The PDK used here is IHP SG13G2 with a modified .lib file: the timing, capacitance and power values were changed, while the .lef, .gds and wire RC files are unchanged. All results below are for the modified .lib, and differ from what the original PDK gives.

==> config.mk <==
export PLATFORM = ihp-sg13g2
export DESIGN_NAME = corona_hit_detector
export DESIGN_NICKNAME = d
export VERILOG_FILES = /design/src/rtl/corona_hit_detector.sv
export SDC_FILE = /design/constraint.sdc
export NUM_CORES = 1
export LEC_CHECK = 0
export BUFFER_PORTS_ARGS = -buffer_cell sg13g2_buf_2
export CORE_MARGIN = 30
export CORE_UTILIZATION = 41
export CTS_BUF_LIST = sg13g2_buf_16
export DETAILED_ROUTE_END_ITERATION = 8
export LIB_FILES = /design/modified/sg13g2_stdcell_typ_1p20V_25C.lib
export SETUP_SLACK_MARGIN = 0.4
export SLEW_MARGIN = 20
export SYNTH_ARGS = -nofsm -noshare
export SYNTH_HDL_FRONTEND = slang
export SYNTH_SLANG_ARGS = --single-unit
export TNS_END_PERCENT = 50
==> constraint.sdc <==
create_clock -name clk -period 4.75 [get_ports clk]
set_clock_uncertainty 0.15 [all_clocks]
set_input_delay 0.2375 -clock clk [delete_from_list [all_inputs] [get_ports clk]]
set_output_delay 0.2375 -clock clk [all_outputs]
set_load 0.02 [all_outputs]
==> src/rtl/corona_hit_detector.sv <==
// Per-pixel clamp-versus-corona hit detection feeding the corona position/collision block.
// Two-stage pipeline: box coverage test, then a once-per-frame collision report.
module corona_hit_detector #(
  parameter int NUM_OBJ = 10,
  parameter int OBJ_W   = 32,
  parameter int OBJ_H   = 32
) (
  input  logic                        clk,
  input  logic                        resetN,
  input  logic                        startOfFrame,
  input  logic [10:0]                 pixelX,
  input  logic [10:0]                 pixelY,
  input  logic                        clamp_draw_request,
  input  logic                        other_hit,
  input  logic [0:NUM_OBJ-1][10:0]    topLeftX,
  input  logic [0:NUM_OBJ-1][10:0]    topLeftY,
  input  logic [0:NUM_OBJ-1]          Draw_request,
  output logic                        corona_draw_request,
  output logic                        collision,
  output logic [0:3]                  collision_clamp_corona,
  output logic [3:0]                  hits_in_frame
);

  typedef enum logic {ARMED, REPORTED} state_t;

  localparam logic signed [11:0] ObjW = 12'(OBJ_W);
  localparam logic signed [11:0] ObjH = 12'(OBJ_H);
  localparam logic [3:0]         NonCoronaIdx = 4'd15;

  logic signed [11:0] px;
  logic signed [11:0] py;
  logic [NUM_OBJ-1:0] inside_d;
  logic [NUM_OBJ-1:0] inside_q;
  logic               clamp_q;
  logic               other_q;
  logic               corona_q;

  // Pixels are unsigned screen coordinates; objects may sit partly off-screen (negative).
  assign px = {1'b0, pixelX};
  assign py = {1'b0, pixelY};

  for (genvar g = 0; g < NUM_OBJ; g++) begin : g_cover
    logic signed [11:0] x0;
    logic signed [11:0] y0;
    assign x0 = {topLeftX[g][10], topLeftX[g]};
    assign y0 = {topLeftY[g][10], topLeftY[g]};
    assign inside_d[g] = Draw_request[g] && (px >= x0) && (px < x0 + ObjW)
                         && (py >= y0) && (py < y0 + ObjH);
  end

  always_ff @(posedge clk or negedge resetN) begin
    if (!resetN) begin
      inside_q <= '0;
      clamp_q  <= 1'b0;
      other_q  <= 1'b0;
      corona_q <= 1'b0;
    end else begin
      inside_q <= inside_d;
      clamp_q  <= clamp_draw_request;
      other_q  <= other_hit;
      corona_q <= |inside_d;
    end
  end

  logic [NUM_OBJ-1:0] hitVec;
  logic [3:0]         hitIdx;
  logic               fire;

  // Lowest-numbered corona wins when several overlap the clamp.
  always_comb begin
    hitVec = inside_q & {NUM_OBJ{clamp_q}};
    hitIdx = 4'd0;
    for (int i = NUM_OBJ - 1; i >= 0; i--) begin
      if (hitVec[i]) hitIdx = 4'(i);
    end
  end

  state_t     state_q;
  logic       coll_q;
  logic [3:0] idx_q;
  logic [3:0] hits_q;

  assign fire = (state_q == ARMED) && ((|hitVec) || other_q);

  // A frame start always re-arms, even when it lands on the cycle that reports a hit.
  always_ff @(posedge clk or negedge resetN) begin
    if (!resetN) begin
      state_q <= ARMED;
      coll_q  <= 1'b0;
      idx_q   <= NonCoronaIdx;
      hits_q  <= 4'd0;
    end else begin
      coll_q <= fire;
      if (fire) idx_q <= (|hitVec) ? hitIdx : NonCoronaIdx;
      if (startOfFrame) begin
        state_q <= ARMED;
        hits_q  <= fire ? 4'd1 : 4'd0;
      end else if (fire) begin
        state_q <= REPORTED;
        hits_q  <= (hits_q == 4'd15) ? 4'd15 : hits_q + 4'd1;
      end
    end
  end

  assign corona_draw_request    = corona_q;
  assign collision              = coll_q;
  assign collision_clamp_corona = idx_q;
  assign hits_in_frame          = hits_q;

endmodule

==> ihp-sg13g2_excerpts/config.mk <==
# Excerpt of ihp-sg13g2/config.mk
# A value set with ?= is a default, which the design's own settings replace.
export DONT_USE_CELLS += \
sg13g2_lgcp_1 \
sg13g2_sighold \
sg13g2_slgcp_1 \
sg13g2_dfrbp_2
export CORE_MARGIN ?= 17.5
export PLACE_DENSITY ?= 0.65
export MIN_ROUTING_LAYER    ?= Metal2
export MAX_ROUTING_LAYER    ?= Metal5
==> ihp-sg13g2_excerpts/tech.lef <==
# Excerpt of ihp-sg13g2/lef/sg13g2_tech.lef
LAYER Metal2
  TYPE ROUTING ;
  DIRECTION VERTICAL ;
  PITCH 0.48 ;
  WIDTH 0.20 ;
END Metal2
LAYER Metal3
  TYPE ROUTING ;
  DIRECTION HORIZONTAL ;
  PITCH 0.42 ;
  WIDTH 0.20 ;
END Metal3
LAYER Metal4
  TYPE ROUTING ;
  DIRECTION VERTICAL ;
  PITCH 0.48 ;
  WIDTH 0.20 ;
END Metal4
LAYER Metal5
  TYPE ROUTING ;
  DIRECTION HORIZONTAL ;
  PITCH 0.42 ;
  WIDTH 0.20 ;
END Metal5
# Excerpt of ihp-sg13g2/lef/sg13g2_stdcell.lef
SITE CoreSite
  CLASS CORE ;
  SIZE 0.48 BY 3.78 ;
END CoreSite
==> ihp-sg13g2_excerpts/setRC.tcl <==
# Excerpt of ihp-sg13g2/setRC.tcl
# kohm/um and pF/um, for estimates until the routed wires are extracted.
set_layer_rc -layer Metal2 -resistance 2.53519E-03 -capacitance 1.69121E-04
set_layer_rc -layer Metal3 -resistance 1.54329E-03 -capacitance 1.82832E-04
set_layer_rc -layer Metal4 -resistance 6.31424E-04 -capacitance 1.66454E-04
set_layer_rc -layer Metal5 -resistance 6.84051E-04 -capacitance 8.57431E-05
set_wire_rc -signal -resistance 2.07259E-03 -capacitance 1.73072E-04
set_wire_rc -clock -resistance 2.48603E-03 -capacitance 1.44812E-04
==> ihp-sg13g2_excerpts/modified/cells.lib <==
/* Modified .lib (not the original IHP SG13G2 values) */
/* Excerpt of the modified library that the flow read. It holds, for a selection of cell families,
   the type with the most total area after synthesis (run 1). It also covers part of the worst setup
   path after layout (run 1). Delay tables are given for some arcs of that path, cut to the rows and
   columns near its slews and loads. Of an arc's conditions, only those that set its delay on the
   path are kept. The other tables are samples, cut to their first index points. Everything else is
   left out. */
/* /design/modified/sg13g2_stdcell_typ_1p20V_25C.lib (modified) */
library (sg13g2_stdcell_typ_1p20V_25C) {
  delay_model : table_lookup;
  capacitive_load_unit (1,pf);
  leakage_power_unit : "1pW";
  time_unit : "1ns";
  voltage_unit : "1V";
  nom_voltage : 1.2;
  power_lut_template (POWER_7x7ds1) {
    variable_1 : input_transition_time;
    variable_2 : total_output_net_capacitance;
  }
  lu_table_template (TIMING_DELAY_7x7ds1) {
    variable_1 : input_net_transition;
    variable_2 : total_output_net_capacitance;
  }
  cell (sg13g2_a21o_1) {
    area : 12.7008;
    pin (X) {
      direction : "output";
      function : "((A1*A2)+B1)";
      timing () {
        related_pin : "A2";
        timing_sense : positive_unate;
        timing_type : combinational;
        when : "!B1";
        cell_fall (TIMING_DELAY_7x7ds1) {
          index_1 ("0.174, 0.3294, 0.6408");
          index_2 ("0.001, 0.0234");
          values ( \
            "0.222652, 0.319097", \
            "0.269715, 0.370577", \
            "0.332734, 0.444086" \
          );
        }
      }
    }
    pin (A1) {
      direction : "input";
      capacitance : 0.00372308;
    }
    pin (A2) {
      direction : "input";
      capacitance : 0.00384606;
    }
    pin (B1) {
      direction : "input";
      capacitance : 0.00360533;
    }
  }
  cell (sg13g2_a21oi_1) {
    area : 9.072;
    cell_leakage_power : 124.78;
    pin (Y) {
      direction : "output";
      function : "!((A1*A2)+B1)";
      internal_power () {
        related_pin : "B1";
        rise_power (POWER_7x7ds1) {
          index_1 ("0.0186, 0.0966, 0.174");
          index_2 ("0.001, 0.0234, 0.039");
          values ( \
            "0.00185202, 0.00222153, 0.00218744", \
            "0.00180293, 0.00201601, 0.00205567", \
            "0.0019301, 0.00195279, 0.00200193" \
          );
        }
      }
    }
    pin (A1) {
      direction : "input";
      capacitance : 0.00412907;
    }
    pin (A2) {
      direction : "input";
      capacitance : 0.0041778;
    }
    pin (B1) {
      direction : "input";
      capacitance : 0.00394326;
    }
  }
  cell (sg13g2_and2_1) {
    area : 9.072;
    cell_leakage_power : 154.123;
    pin (X) {
      direction : "output";
      function : "(A*B)";
    }
    pin (A) {
      direction : "input";
      capacitance : 0.00249171;
    }
    pin (B) {
      direction : "input";
      capacitance : 0.0024854;
    }
  }
  cell (sg13g2_and3_1) {
    area : 12.7008;
    pin (X) {
      direction : "output";
      function : "(A*B*C)";
      timing () {
        related_pin : "B";
        timing_sense : positive_unate;
        timing_type : combinational;
        cell_rise (TIMING_DELAY_7x7ds1) {
          index_1 ("0.174, 0.3294, 0.6408");
          index_2 ("0.001, 0.0234, 0.039");
          values ( \
            "0.242564, 0.36635, 0.436694", \
            "0.296578, 0.425312, 0.495496", \
            "0.373439, 0.513394, 0.583813" \
          );
        }
      }
    }
    pin (A) {
      direction : "input";
      capacitance : 0.00248501;
    }
    pin (B) {
      direction : "input";
      capacitance : 0.00246412;
    }
    pin (C) {
      direction : "input";
      capacitance : 0.00247203;
    }
  }
  cell (sg13g2_buf_1) {
    area : 7.2576;
    cell_leakage_power : 150.031;
    pin (X) {
      direction : "output";
      function : "A";
      timing () {
        related_pin : "A";
        timing_sense : positive_unate;
        timing_type : combinational;
        cell_fall (TIMING_DELAY_7x7ds1) {
          index_1 ("0.0186, 0.0966, 0.174");
          index_2 ("0.001, 0.0234, 0.039");
          values ( \
            "0.062711, 0.12839, 0.169901", \
            "0.101723, 0.169142, 0.210731", \
            "0.125451, 0.194522, 0.236241" \
          );
        }
      }
      internal_power () {
        related_pin : "A";
        rise_power (POWER_7x7ds1) {
          index_1 ("0.0186, 0.0966");
          index_2 ("0.001, 0.0234");
          values ( \
            "0.00531441, 0.00569571", \
            "0.00506204, 0.00537457" \
          );
        }
      }
    }
    pin (A) {
      direction : "input";
      capacitance : 0.00219549;
    }
  }
  cell (sg13g2_dfrbpq_1) {
    area : 48.9888;
    cell_leakage_power : 627.935;
    pin (Q) {
      direction : "output";
      function : "IQ";
      timing () {
        related_pin : "CLK";
        timing_sense : non_unate;
        timing_type : rising_edge;
        cell_rise (TIMING_DELAY_7x7ds1) {
          index_1 ("0.0186, 0.0966");
          index_2 ("0.001, 0.0234, 0.039");
          values ( \
            "0.236031, 0.33455, 0.399957", \
            "0.292763, 0.39215, 0.457732" \
          );
        }
      }
    }
    pin (CLK) {
      direction : "input";
      capacitance : 0.00307434;
    }
    pin (D) {
      direction : "input";
      capacitance : 0.00157578;
    }
    pin (RESET_B) {
      direction : "input";
      capacitance : 0.00564619;
    }
    ff (IQ,IQN) {
      clear : "RESET_B'";
      clocked_on : "CLK";
      next_state : "D";
    }
  }
  cell (sg13g2_inv_1) {
    area : 5.4432;
    cell_leakage_power : 74.9738;
    pin (Y) {
      direction : "output";
      function : "!(A)";
      timing () {
        related_pin : "A";
        timing_sense : negative_unate;
        timing_type : combinational;
        cell_rise (TIMING_DELAY_7x7ds1) {
          index_1 ("0.0186, 0.0966, 0.174");
          index_2 ("0.001, 0.0234");
          values ( \
            "0.024472, 0.101027", \
            "0.0474017, 0.151581", \
            "0.0588566, 0.191626" \
          );
        }
      }
    }
    pin (A) {
      direction : "input";
      capacitance : 0.00398576;
    }
  }
  cell (sg13g2_mux2_1) {
    area : 18.144;
    cell_leakage_power : 330.094;
    pin (X) {
      direction : "output";
      function : "(!S*A0)+(S*A1)";
      timing () {
        related_pin : "A0";
        timing_sense : positive_unate;
        timing_type : combinational;
        cell_rise (TIMING_DELAY_7x7ds1) {
          index_1 ("0.0186, 0.0966");
          index_2 ("0.001, 0.0234, 0.039");
          values ( \
            "0.0785401, 0.148746, 0.192875", \
            "0.113845, 0.184382, 0.228606" \
          );
        }
      }
    }
    pin (A0) {
      direction : "input";
      capacitance : 0.00289177;
    }
    pin (A1) {
      direction : "input";
      capacitance : 0.00299999;
    }
    pin (S) {
      direction : "input";
      capacitance : 0.00525232;
    }
  }
  cell (sg13g2_nand2_1) {
    area : 7.2576;
    cell_leakage_power : 76.3709;
    pin (Y) {
      direction : "output";
      function : "!(A*B)";
    }
    pin (A) {
      direction : "input";
      capacitance : 0.00334768;
    }
    pin (B) {
      direction : "input";
      capacitance : 0.00345462;
    }
  }
  cell (sg13g2_nand2b_2) {
    area : 14.5152;
    pin (Y) {
      direction : "output";
      function : "!(!A_N*B)";
      timing () {
        related_pin : "A_N";
        timing_sense : positive_unate;
        timing_type : combinational;
        cell_fall (TIMING_DELAY_7x7ds1) {
          index_1 ("0.0186, 0.0966, 0.174");
          index_2 ("0.001, 0.0468");
          values ( \
            "0.116215, 0.259762", \
            "0.168894, 0.312751", \
            "0.204984, 0.350611" \
          );
        }
      }
    }
    pin (A_N) {
      direction : "input";
      capacitance : 0.00255163;
    }
    pin (B) {
      direction : "input";
      capacitance : 0.00651417;
    }
  }
  cell (sg13g2_nor2_1) {
    area : 7.2576;
    cell_leakage_power : 114.434;
    pin (Y) {
      direction : "output";
      function : "!(A+B)";
    }
    pin (A) {
      direction : "input";
      capacitance : 0.00291905;
    }
    pin (B) {
      direction : "input";
      capacitance : 0.0028023;
    }
  }
  cell (sg13g2_nor4_2) {
    area : 21.7728;
    pin (Y) {
      direction : "output";
      function : "!(A+B+C+D)";
      timing () {
        related_pin : "B";
        timing_sense : negative_unate;
        timing_type : combinational;
        cell_rise (TIMING_DELAY_7x7ds1) {
          index_1 ("0.0186, 0.0966, 0.174, 0.3294");
          index_2 ("0.001, 0.0468");
          values ( \
            "0.186203, 0.667116", \
            "0.230601, 0.713839", \
            "0.259497, 0.750999", \
            "0.299311, 0.821462" \
          );
        }
      }
    }
    pin (A) {
      direction : "input";
      capacitance : 0.00552852;
    }
    pin (B) {
      direction : "input";
      capacitance : 0.00548847;
    }
    pin (C) {
      direction : "input";
      capacitance : 0.00544518;
    }
    pin (D) {
      direction : "input";
      capacitance : 0.00531261;
    }
  }
  cell (sg13g2_o21ai_1) {
    area : 9.072;
    cell_leakage_power : 144.37;
    pin (Y) {
      direction : "output";
      function : "!((A1+A2)*B1)";
      timing () {
        related_pin : "A1";
        timing_sense : negative_unate;
        timing_type : combinational;
        cell_fall (TIMING_DELAY_7x7ds1) {
          index_1 ("0.0186, 0.0966");
          index_2 ("0.001, 0.0234");
          values ( \
            "0.0838803, 0.255905", \
            "0.132514, 0.319565" \
          );
        }
      }
      internal_power () {
        related_pin : "B1";
        rise_power (POWER_7x7ds1) {
          index_1 ("0.0186, 0.0966, 0.174");
          index_2 ("0.001, 0.0234, 0.039");
          values ( \
            "0.00124282, 0.0016197, 0.00161411", \
            "0.00113027, 0.00144649, 0.00147509", \
            "0.00123908, 0.00134034, 0.0014404" \
          );
        }
      }
    }
    pin (A1) {
      direction : "input";
      capacitance : 0.0034727;
    }
    pin (A2) {
      direction : "input";
      capacitance : 0.00344082;
    }
    pin (B1) {
      direction : "input";
      capacitance : 0.00330592;
    }
  }
  cell (sg13g2_or2_1) {
    area : 9.072;
    cell_leakage_power : 127.533;
    pin (X) {
      direction : "output";
      function : "(A+B)";
    }
    pin (A) {
      direction : "input";
      capacitance : 0.00266625;
    }
    pin (B) {
      direction : "input";
      capacitance : 0.00248089;
    }
  }
  cell (sg13g2_or4_1) {
    area : 14.5152;
    pin (X) {
      direction : "output";
      function : "(A+B+C+D)";
      timing () {
        related_pin : "C";
        timing_sense : positive_unate;
        timing_type : combinational;
        cell_rise (TIMING_DELAY_7x7ds1) {
          index_1 ("0.174, 0.3294, 0.6408");
          index_2 ("0.001, 0.0234");
          values ( \
            "0.170218, 0.261305", \
            "0.219971, 0.314897", \
            "0.28802, 0.392955" \
          );
        }
      }
    }
    pin (A) {
      direction : "input";
      capacitance : 0.00279488;
    }
    pin (B) {
      direction : "input";
      capacitance : 0.00269692;
    }
    pin (C) {
      direction : "input";
      capacitance : 0.00266154;
    }
    pin (D) {
      direction : "input";
      capacitance : 0.00257287;
    }
  }
  cell (sg13g2_xnor2_1) {
    area : 14.5152;
    cell_leakage_power : 262.935;
    pin (Y) {
      direction : "output";
      function : "!(A^B)";
      timing () {
        related_pin : "A";
        timing_sense : non_unate;
        timing_type : combinational;
        cell_rise (TIMING_DELAY_7x7ds1) {
          index_1 ("0.0186, 0.0966, 0.174");
          index_2 ("0.001, 0.0234, 0.039");
          values ( \
            "0.0892096, 0.305721, 0.453209", \
            "0.134378, 0.358476, 0.506562", \
            "0.162437, 0.404042, 0.553407" \
          );
        }
      }
    }
    pin (A) {
      direction : "input";
      capacitance : 0.00590288;
    }
    pin (B) {
      direction : "input";
      capacitance : 0.00534273;
    }
  }
}
# results with the modified .lib
Word level (Yosys, flattened, before mapping)
Cells that the tools add are included.
{"block": "word_totals", "regBits": 23, "input_bits": 257, "output_inout_bits": 10, "elab_cells": 134}
{"block": "classes", "add_sub_neg": 21, "order_cmp": 40, "eq_ne": 1, "n_mux": 17, "bitwise": 2, "n_reduce_logical": 45}
{"op": "adder 11 x 7 -> 12 bit, second input constant", "n": 20}
{"op": "greater-or-equal comparator 12 x 11 -> 1 bit", "n": 20}
{"op": "< comparator 12 bit", "n": 20}
{"op": "two-way mux 4 bit", "n": 14}
{"op": "logical AND 1 bit", "n": 41}
{"op": "OR reduction 10 bit", "n": 2}
{"op": "bitwise AND 10 bit", "n": 1}
{"op": "adder 4 x 1 -> 4 bit, second input constant", "n": 1}
{"op": "equality test 4 bit, second input constant", "n": 1}
{"op": "two-way mux 1 bit", "n": 3}
{"op": "nonzero test 2 bit", "n": 1}
{"op": "logical OR 1 bit", "n": 1}
{"op": "inverter 1 bit", "n": 1}

Longest topological paths before layout
Gate-level depths: netlist (run 1).
{"block": "logic_depth", "depth_word": 12, "depth_mapped": 15}

Least setup slack after synthesis (run 1)
No wires, ideal clock.
{"block": "synth_path", "kind": "input port to flip-flop", "startpoint": "in pixelY[0]", "endpoint": "reg corona_q (netlist: corona_draw_request)", "setup_time_ns": 0.183, "arrival_time_ns": 2.816, "t_required_ns": 4.417, "path_slack_ns": 1.601, "cell_stages": 12, "cell_sequence": "buf_16 -> nand2b_2 -> a221oi_1 -> nor3_2 -> o21ai_1 -> o21ai_1 -> a21o_1 -> a221oi_1 -> and3_1 -> o21ai_1 -> nor4_2 -> or4_1"}
{"block": "synth_via", "elab_chain_len": 4}
{"item": "from (decl)", "line_no": "12", "rtl": "input logic [10:0] pixelY,"}
{"item": "greater-or-equal comparator 12 x 11 -> 1 bit", "line_no": "48", "rtl": "&& (py >= y0) && (py < y0 + ObjH);"}
{"item": "logical AND 1 bit", "line_no": "48"}
{"item": "logical AND 1 bit *", "line_no": "48"}
{"item": "net inside_d[0]", "line_no": "32", "rtl": "logic [NUM_OBJ-1:0] inside_d;"}
{"item": "OR reduction 10 bit *", "line_no": "61", "rtl": "corona_q <= |inside_d;"}
{"item": "to (signal assigned)", "line_no": "61"}
{"item": "to (decl)", "line_no": "36", "rtl": "logic corona_q;"}
The timed path passes the listed nets; every way through them passes the cells marked *.
A chain may end at the register's enable or synchronous reset.

Final worst setup path (run 1)
Same ends and word-level chain as after synthesis.

The excerpt's cells in the synthesized netlist (run 1)
{"cell": "o21ai_1", "n": 219, "area_um2": 1986.8}
{"cell": "buf_1", "n": 221, "area_um2": 1603.9}
{"cell": "a21oi_1", "n": 172, "area_um2": 1560.4}
{"cell": "nor2_1", "n": 192, "area_um2": 1393.5}
{"cell": "dfrbpq_1", "n": 23, "area_um2": 1126.7}
{"cell": "nand2_1", "n": 135, "area_um2": 979.8}
{"cell": "inv_1", "n": 126, "area_um2": 685.8}
{"cell": "a21o_1", "n": 51, "area_um2": 647.7}
{"cell": "xnor2_1", "n": 32, "area_um2": 464.5}
{"cell": "and2_1", "n": 28, "area_um2": 254.0}
{"cell": "or2_1", "n": 27, "area_um2": 244.9}
{"cell": "and3_1", "n": 13, "area_um2": 165.1}
{"cell": "mux2_1", "n": 5, "area_um2": 90.7}
{"cell": "or4_1", "n": 5, "area_um2": 72.6}
{"cell": "nor4_2", "n": 1, "area_um2": 21.8}
{"cell": "nand2b_2", "n": 1, "area_um2": 14.5}
{"cell": "other types (22)", "n": 592, "area_um2": 6669.3}
{"cell": "all cells", "n": 1843, "area_um2": 17982.1}

Worst setup path after layout (run 1), arc by arc
Loads are pin plus wire capacitance. Wire resistance can move a delay away from a plain table lookup.
{"block": "layout_launch", "kind": "input port to flip-flop", "port_arrival_ns": 0.2375}
{"cell": "buf_2", "pins": "A to X", "edge_in_out": "fall to fall", "wire_delay_in_ns": 0.0000, "in_slew_ns": 0.0001, "fanout": 3, "load_pF": 0.0106, "arc_delay_ns": 0.0777}
{"cell": "buf_1", "pins": "A to X", "edge_in_out": "fall to fall", "wire_delay_in_ns": 0.0001, "in_slew_ns": 0.0334, "fanout": 8, "load_pF": 0.0377, "arc_delay_ns": 0.1738}
{"cell": "nand2b_2", "pins": "A_N to Y", "edge_in_out": "fall to fall", "wire_delay_in_ns": 0.0005, "in_slew_ns": 0.1451, "fanout": 2, "load_pF": 0.0114, "arc_delay_ns": 0.2242}
{"cell": "a221oi_1", "pins": "B1 to Y", "edge_in_out": "fall to rise", "wire_delay_in_ns": 0.0001, "in_slew_ns": 0.0680, "fanout": 3, "load_pF": 0.0151, "arc_delay_ns": 0.3474}
{"cell": "nor3_2", "pins": "B to Y", "edge_in_out": "rise to fall", "wire_delay_in_ns": 0.0001, "in_slew_ns": 0.3695, "fanout": 1, "load_pF": 0.0044, "arc_delay_ns": 0.1775}
{"cell": "o21ai_1", "pins": "A1 to Y", "edge_in_out": "fall to rise", "wire_delay_in_ns": 0.0000, "in_slew_ns": 0.1290, "fanout": 3, "load_pF": 0.0176, "arc_delay_ns": 0.4066}
{"cell": "o21ai_1", "pins": "A2 to Y", "edge_in_out": "rise to fall", "wire_delay_in_ns": 0.0002, "in_slew_ns": 0.3712, "fanout": 2, "load_pF": 0.0089, "arc_delay_ns": 0.2701}
{"cell": "a21o_1", "pins": "A2 to X", "edge_in_out": "fall to fall", "wire_delay_in_ns": 0.0001, "in_slew_ns": 0.1898, "fanout": 1, "load_pF": 0.0048, "arc_delay_ns": 0.2439}
{"cell": "a221oi_1", "pins": "B2 to Y", "edge_in_out": "fall to rise", "wire_delay_in_ns": 0.0000, "in_slew_ns": 0.0507, "fanout": 3, "load_pF": 0.0214, "arc_delay_ns": 0.4377}
{"cell": "and3_1", "pins": "B to X", "edge_in_out": "rise to rise", "wire_delay_in_ns": 0.0005, "in_slew_ns": 0.4680, "fanout": 1, "load_pF": 0.0043, "arc_delay_ns": 0.3503}
{"cell": "o21ai_1", "pins": "A1 to Y", "edge_in_out": "rise to fall", "wire_delay_in_ns": 0.0000, "in_slew_ns": 0.0872, "fanout": 1, "load_pF": 0.0071, "arc_delay_ns": 0.1774}
{"cell": "nor4_2", "pins": "B to Y", "edge_in_out": "fall to rise", "wire_delay_in_ns": 0.0001, "in_slew_ns": 0.1172, "fanout": 2, "load_pF": 0.0075, "arc_delay_ns": 0.3067}
{"cell": "or4_1", "pins": "C to X", "edge_in_out": "rise to rise", "wire_delay_in_ns": 0.0001, "in_slew_ns": 0.2440, "fanout": 1, "load_pF": 0.0034, "arc_delay_ns": 0.2025}
{"block": "layout_path_end", "arrival_time_ns": 3.6352, "t_required_ns": 4.5779, "path_slack_ns": 0.9428}

# results with the modified .lib
==> metrics.md, run 1 <==
| Metric | Value |
|---|---|
| Combinational power share | 60.9% |
| Hold Path Sink | clamp_q |
| Sequential cell fraction of total power | 18.8% |
| Final slew viol count | 0 |
| Row Count | 55 |
| Post-cts hold buffer count | 0 |
| Critical Path Sink Type | flop |
| Detail Placement HPWL | 51100 um |
| DIE WIDTH | 269 um |
| R2R Path Start | inside_q[5] |
| Lkg Pwr | 1360 nW |
| Ratio of cells with drive above 1 in the final layout | 14.4% |
| Minimum clock period | 3.81 ns |
| Initial antenna violation count | 0 |
| Critical path fanouts, max | 8 |
| Metal2 wire length | 29300 um |
| Crit start category | input pin |
| Synth top area share | 11.0% |
| Switching share of power | 46.4% |
| Final setup vio count | 0 |
| Post-route DRC | 0 |
| # port buffers | 266 |
| N_taps | 0 |
| FF-to-FF setup slack | 2.19 ns |
| Area post-placement | 19100 um^2 |
| Status | finished, final reports clean |
| Vias in the first global route | 12400 |
| Antenna Nets Post-Route | 0 |
| Area Growth Syn to Fin | 7.39% |
| CP arrival | 3.64 ns |
| Setup TNS | 0 ns |
| Clock Pin Slew Worst Setup and Hold Paths | 0.03 ns |
| HP Class | input pin to flop |
| Clock Sinks | 23 |
| TritonCTS Buffers | 5 |
| Initial core utilization | 41.4% |
| Total net switching power | 0.000471 W |
| Pwr/cell area | 52.5 nW/um^2 |
| Most frequent cells in the layout | buf_2, o21ai_1, nor2_1 |
| Die Height | 269 um |
| Metal3 Wirelength | 25600 um |
| Worst hold path startpoint | clamp_draw_request |
| Final Cycle Share | 80.2% |
| Clk root buf | buf_16 |
| Cells on Worst Hold Path | 1 |
| Clock power frac | 20.4% |
| Yosys cell types | 38 |
| Max-Cap Viols | 0 |
| GRT Util Overall | 10.1% |
| Most common cell after layout, fill and taps aside | buf_2 |
| Post-Synthesis Cells | 1843 |
| Sequential area share after synthesis | 6.27% |
| Setup Crit Path Kind | input pin to flop |
| Worst-Margin Slew | 0.661 ns |
| Resized cells post-CTS | 0 |
| Nets | 2249 |
| Ports | 267 |
| Via count | 13500 |
| Slew headroom | 73.6% |
| Synth top area cells | o21ai_1, buf_1, a21oi_1 |
| Wirelength, routed | 58500 um |
| Worst EP required | 4.58 ns |
| Reg2Reg Capture Point | hits_in_frame[2] |
| Starting DRT DRC Count | 1292 |
| Skew-Pair Late Insertion Delay | 0.16 ns |
| Post-synth top area cell | o21ai_1 |
| CTS tree | done |
| RSZ-0062 raised after global routing | false |
| Largest net degree at the start of global routing | 9 |
| Pre-antenna DRT Iters | 5 |
| First-pass GRT wire length | 86700 um |
| Post-DR vias/cell | 6.76 |
| Die area | 72600 um^2 |
| Crit. Startpoint | pixelY[0] |
| GP Congestion | 0.585 |
| FF-to-FF path depth | 9 |
| WL Metal4 | 3580 um |
| Highest clock rate | 263 MHz |
| Clock buffer depth | 2 |
| Antenna fix cells | 0 |
| Syn_nets | 2100 |
| Max-fanout violation count | 0 |
| Yosys warns | 1 |
| Ys flop type | dfrbpq_1 |
| Total number of H-tree levels | 2 |
| Syn_area_per_cell | 9.76 um^2 |
| Worst VDD drop | 0.00155 V |
| Post-CTS setup buffers | 0 |
| Final Hold Viols | 0 |
| Mapped Area | 18000 um^2 |
| Internal power | 0.000542 W |
| Global route overflow | 0 |
| Final non-filler cell area | 19300 um^2 |
| Core area | 43400 um^2 |
| Wirelength per Cell | 29.4 um |
| Register bit total from synthesis | 23 |
-- worst max-delay path: stages --
cell	delay (ns)
buf_2	0.08
buf_1	0.17
nand2b_2	0.22
a221oi_1	0.35
nor3_2	0.18
o21ai_1	0.41
o21ai_1	0.27
a21o_1	0.24
a221oi_1	0.44
and3_1	0.35
o21ai_1	0.18
nor4_2	0.31
or4_1	0.20
-- sequential cells by signal (all words and copies together), names as in the netlist --
register and cells:
hits_in_frame 4, state_q 1, inside_q 10, collision 1
collision_clamp_corona 4, clamp_q 1, other_q 1, corona_draw_request 1
-- worst max path at each step --
| stage | cells past startpoint | to | slack, ns |
|---|---|---|---|
| floorplan | 12 | corona_draw_request | 1.60 |
| global placement | 13 | corona_draw_request | 0.92 |
| detailed placement | 13 | corona_draw_request | 0.82 |
| CTS | 13 | corona_draw_request | 0.98 |
| global route | 13 | corona_draw_request | 0.67 |
| finish | 13 | corona_draw_request | 0.94 |
-- cells in the mapped netlist, drive strengths merged, types with 32 or more instances --
cell type,n
a21o,51
a21oi,172
a221oi,85
a22oi,60
buf,242
inv,129
nand2,135
nand2b,91
nand3,63
nor2,194
nor2b,87
nor3,70
nor4,37
o21ai,219
xnor2,32
-- kinds of logic (layout without fill, tap and decap cells) --
| kind of cell | count (synthesis) | in the layout | synth area share [%] |
|---|---|---|---|
| flops | 23 | 23 | 6.27 |
| buf+inv | 371 | 519 | 16.0 |
| simple gates | 817 | 817 | 40.2 |
| xor+xnor | 40 | 40 | 3.23 |
| compound gates | 587 | 587 | 33.8 |
| mux | 5 | 5 | 0.505 |
-- cell type report --
type | count | area, um^2
fill | 2901 | 24100
multi-input combinational | 1449 | 14000
timing repair buffer | 384 | 3270
sequential | 23 | 1130
inverter | 129 | 708
clock buffer | 5 | 227
clock inverter | 1 | 5.44
-- per-layer routing --
metal	global-route usage (%)	part of all wire (%)	vias to the layer above
Metal4	0.326	6.1	4
Metal3	15.6	44	581
Metal5	0	0.068	-
Metal1	-	-	6679
Metal2	25.5	50	6196
-- power by group through the flow --
stage          Combinational, W  Sequential, W  Clock [W]
2_1_floorplan          0.000438       0.000192          0
3_3_place_gp           0.000592       0.000192          0
3_5_place_dp           0.000605       0.000192          0
4_1_cts                0.000608       0.000190   0.000205
5_1_grt                0.000679       0.000191   0.000214
6_report               0.000617       0.000190   0.000207
-- per-stage QoR --
stage               worst slack (ns)  hold slack (ns)  utilization [%]  total power, W  cells
finish                         0.943           0.0416             44.5         0.00101   1991
floorplan                       1.60            0.136                -        0.000630   1843
CTS                            0.978           0.0333             44.5         0.00100   1991
detailed placement             0.817            0.213             44.0        0.000797   1985
global route                   0.672           0.0304             44.5         0.00108   1991
global placement               0.919            0.212             44.0        0.000784   1985
No activity file was read; power rests on OpenSTA's default activity.
==> run 2, diff against run 1 <==
Clock period 4.75 ns to 3.9 ns, I/O delays scaled along.
# results with the modified .lib
==> run 2 against run 1 <==
Flip-flop and latch count unchanged. Count of clock-buffer cells in the layout unchanged. Via count down 0.22%. First-iteration DRC count is 18% lower. Total power grew 23%. Final cell count increased by 1.8%. Global-route usage hardly changed. Non-clock buffer count is 35 higher. Final area grew 2.2%. Largest power group unchanged.
==> metrics.md, run 2 (synthesized netlist as in run 1, its figures left out) <==
| Metric | Value |
|---|---|
| Status | finished, final reports clean |
| First-pass GRT wire length | 86800 um |
| Total net switching power | 0.000575 W |
| RSZ-0062 raised after global routing | false |
| Clock Pin Slew Worst Setup and Hold Paths | 0.03 ns |
| Row Count | 55 |
| Top reg by flops | inside_q |
| Total number of H-tree levels | 2 |
| Core area | 43400 um^2 |
| Setup Crit Path Kind | input pin to flop |
| Buf/Inv on CP | 3 |
| Worst-Margin Slew | 0.603 ns |
| Max-fanout violation count | 0 |
| Post-route DRC | 0 |
| Nets | 2284 |
| Largest net degree at the start of global routing | 9 |
| Die area | 72600 um^2 |
| CP arrival | 3.19 ns |
| Antenna Nets Post-Route | 0 |
| Setup TNS | 0 ns |
| Crit start category | input pin |
| Top delay family on crit path | compound AO/OA/AOI/OAI gates |
| Critical path's largest stage delay | 0.36 ns |
| Detail Placement HPWL | 50900 um |
| Area post-placement | 19200 um^2 |
| Die Height | 269 um |
| Post-DR vias/cell | 6.63 |
| Critical path's slowest cell | and4_1 |
| Layout fillers | 2945 |
| Worst path cell trace | buf_2 > buf_1 > nor2b_1 > a221oi_1 > and4_1 > a221oi_1 > a221oi_1 > buf_2 > a21oi_1 > o21ai_1 > a21oi_1 > and4_2 > or4_1 > or4_1 |
| Switching share of power | 46.1% |
| Wirelength per Cell | 28.9 um |
| Worst EP required | 3.72 ns |
| Final setup vio count | 0 |
| WL Metal4 | 3080 um |
| Metal2 wire length | 29700 um |
| Combinational power share | 61.5% |
| Most common cell after layout, fill and taps aside | buf_2 |
| Vias in the first global route | 12700 |
| Lkg Pwr | 1330 nW |
| Critical path fanouts, max | 7 |
| HP Class | input pin to flop |
| Via count | 13400 |
| Final non-filler cell area | 19700 um^2 |
| Starting DRT DRC Count | 1062 |
| Initial antenna violation count | 0 |
| Internal power | 0.000672 W |
| Max-Cap Viols | 0 |
| Ratio of cells with drive above 1 in the final layout | 15.9% |
| Slew headroom | 75.9% |
| CTS tree | done |
| Final slew viol count | 0 |
| GP Congestion | 0.588 |
| Placement Setup Slack | 0.00499 ns |
| Number of flip-flops in the largest register | 10 |
| Highest clock rate | 297 MHz |
| Sequential cell fraction of total power | 18.6% |
| Clock power frac | 19.9% |
| Metal3 Wirelength | 25800 um |
| Initial core utilization | 41.4% |
| Crit path top cell by count | a221oi_1 |
| Pwr/cell area | 63.2 nW/um^2 |
| Minimum clock period | 3.36 ns |
| Global route overflow | 0 |
| GRT Util Overall | 10.1% |
| Antenna fix cells | 0 |
| Critical Path Sink Type | flop |
| Clock Sinks | 23 |
| Most frequent cells in the layout | buf_2, o21ai_1, nor2_1 |
| Clk root buf | buf_16 |
| DIE WIDTH | 269 um |
| N_taps | 0 |
| Ports | 267 |
| Clock buffer depth | 2 |
| Final Cycle Share | 86.2% |
| Final Hold Viols | 0 |
| Skew-Pair Late Insertion Delay | 0.16 ns |
| Worst Slack Setup Final | 0.537 ns |
| # port buffers | 266 |
| TritonCTS Buffers | 5 |
| Worst VDD drop | 0.00238 V |
| Area Growth Syn to Fin | 9.76% |
| Pre-antenna DRT Iters | 5 |
| Wirelength, routed | 58500 um |
-- run 2: changes by cell type in the layout (fill, tap and decap cells not counted), moves of 2 or more --
cell           before  now
dlygate4sd3_1       0    2
nor4_1             36   31
nor4_2              1    6
buf_1             117  135
nor2b_2             3    9
buf_2             267  282
nor3_2              2    7
nor2b_1            84   78
nor2_2              2    4
nor2_1            192  190
nor3_1             68   63
-- run 2: power by group through the flow --
stage / combinational, W / clock, W / sequential (W)
final: 0.000768 / 0.000249 / 0.000232
after global routing: 0.000845 / 0.000259 / 0.000233
after CTS: 0.000745 / 0.000251 / 0.000232
after floorplan: 0.000534 / 0 / 0.000234
after detailed placement: 0.000738 / 0 / 0.000233
after global placement: 0.000722 / 0 / 0.000233
-- run 2: worst paths after layout --
path / startpoint / end / slack (ns) / depth (start not counted)
max in group asynchronous: resetN / inside_q[7] / 2.80 / 3
hold / removal: startOfFrame / state_q / 0.09 / 2
hold reg to reg: collision_clamp_corona[3] / collision_clamp_corona[3] / 0.33 / 2
setup / recovery: pixelY[2] / corona_draw_request / 0.54 / 14
setup reg to reg: inside_q[5] / hits_in_frame[2] / 1.34 / 9
min in group asynchronous: resetN / state_q / 0.21 / 1
-- run 2: what timing repair did --
item,in CTS,in global routing
setup buffers,4,13
gates cloned,0,0
endpoints found under the hold margin,2,0
pin swaps,2,11
resized for setup,2,21
hold buffers,2,0
setup endpoints to repair,1,5
-- run 2: layer usage --
metal	share of wire (%)	GRT usage, %
Metal3	44	15.8
Metal4	5.3	0.184
Metal2	51	25.6
Metal5	0.0051	0
-- run 2: worst reg2reg max path: stages, from the launching register on --
cell and delay [ns]:
dfrbpq_1 0.30, nor4_1 0.41, a21o_1 0.32, nand2_1 0.12, nor2_1 0.25, nor2_1 0.20, nand3_1 0.15, nor3_1 0.11
a21oi_1 0.13, nor2b_1 0.22
-- run 2: final cells by class --
cell class / count / area [um^2] / share of cell area, %
Clock buffer: 5 / 227 / 1.15
Sequential cell: 23 / 1130 / 5.71
Timing Repair Buffer: 419 / 3570 / 18.1
Inverter: 129 / 708 / 3.58
Multi-Input combinational cell: 1449 / 14100 / 71.4
Clock inverter: 1 / 5.44 / 0.0276
-- run 2: stage by stage --
stage	util (%)	instances	power, W	hold WS [ns]
2_1_floorplan	-	1843	0.000768	0.0937
3_3_place_gp	44.2	2001	0.000955	0.169
3_5_place_dp	44.2	2001	0.000971	0.169
4_1_cts	45.0	2013	0.00123	0.0857
5_1_grt	45.5	2026	0.00134	0.102
6_report	45.5	2026	0.00125	0.0918
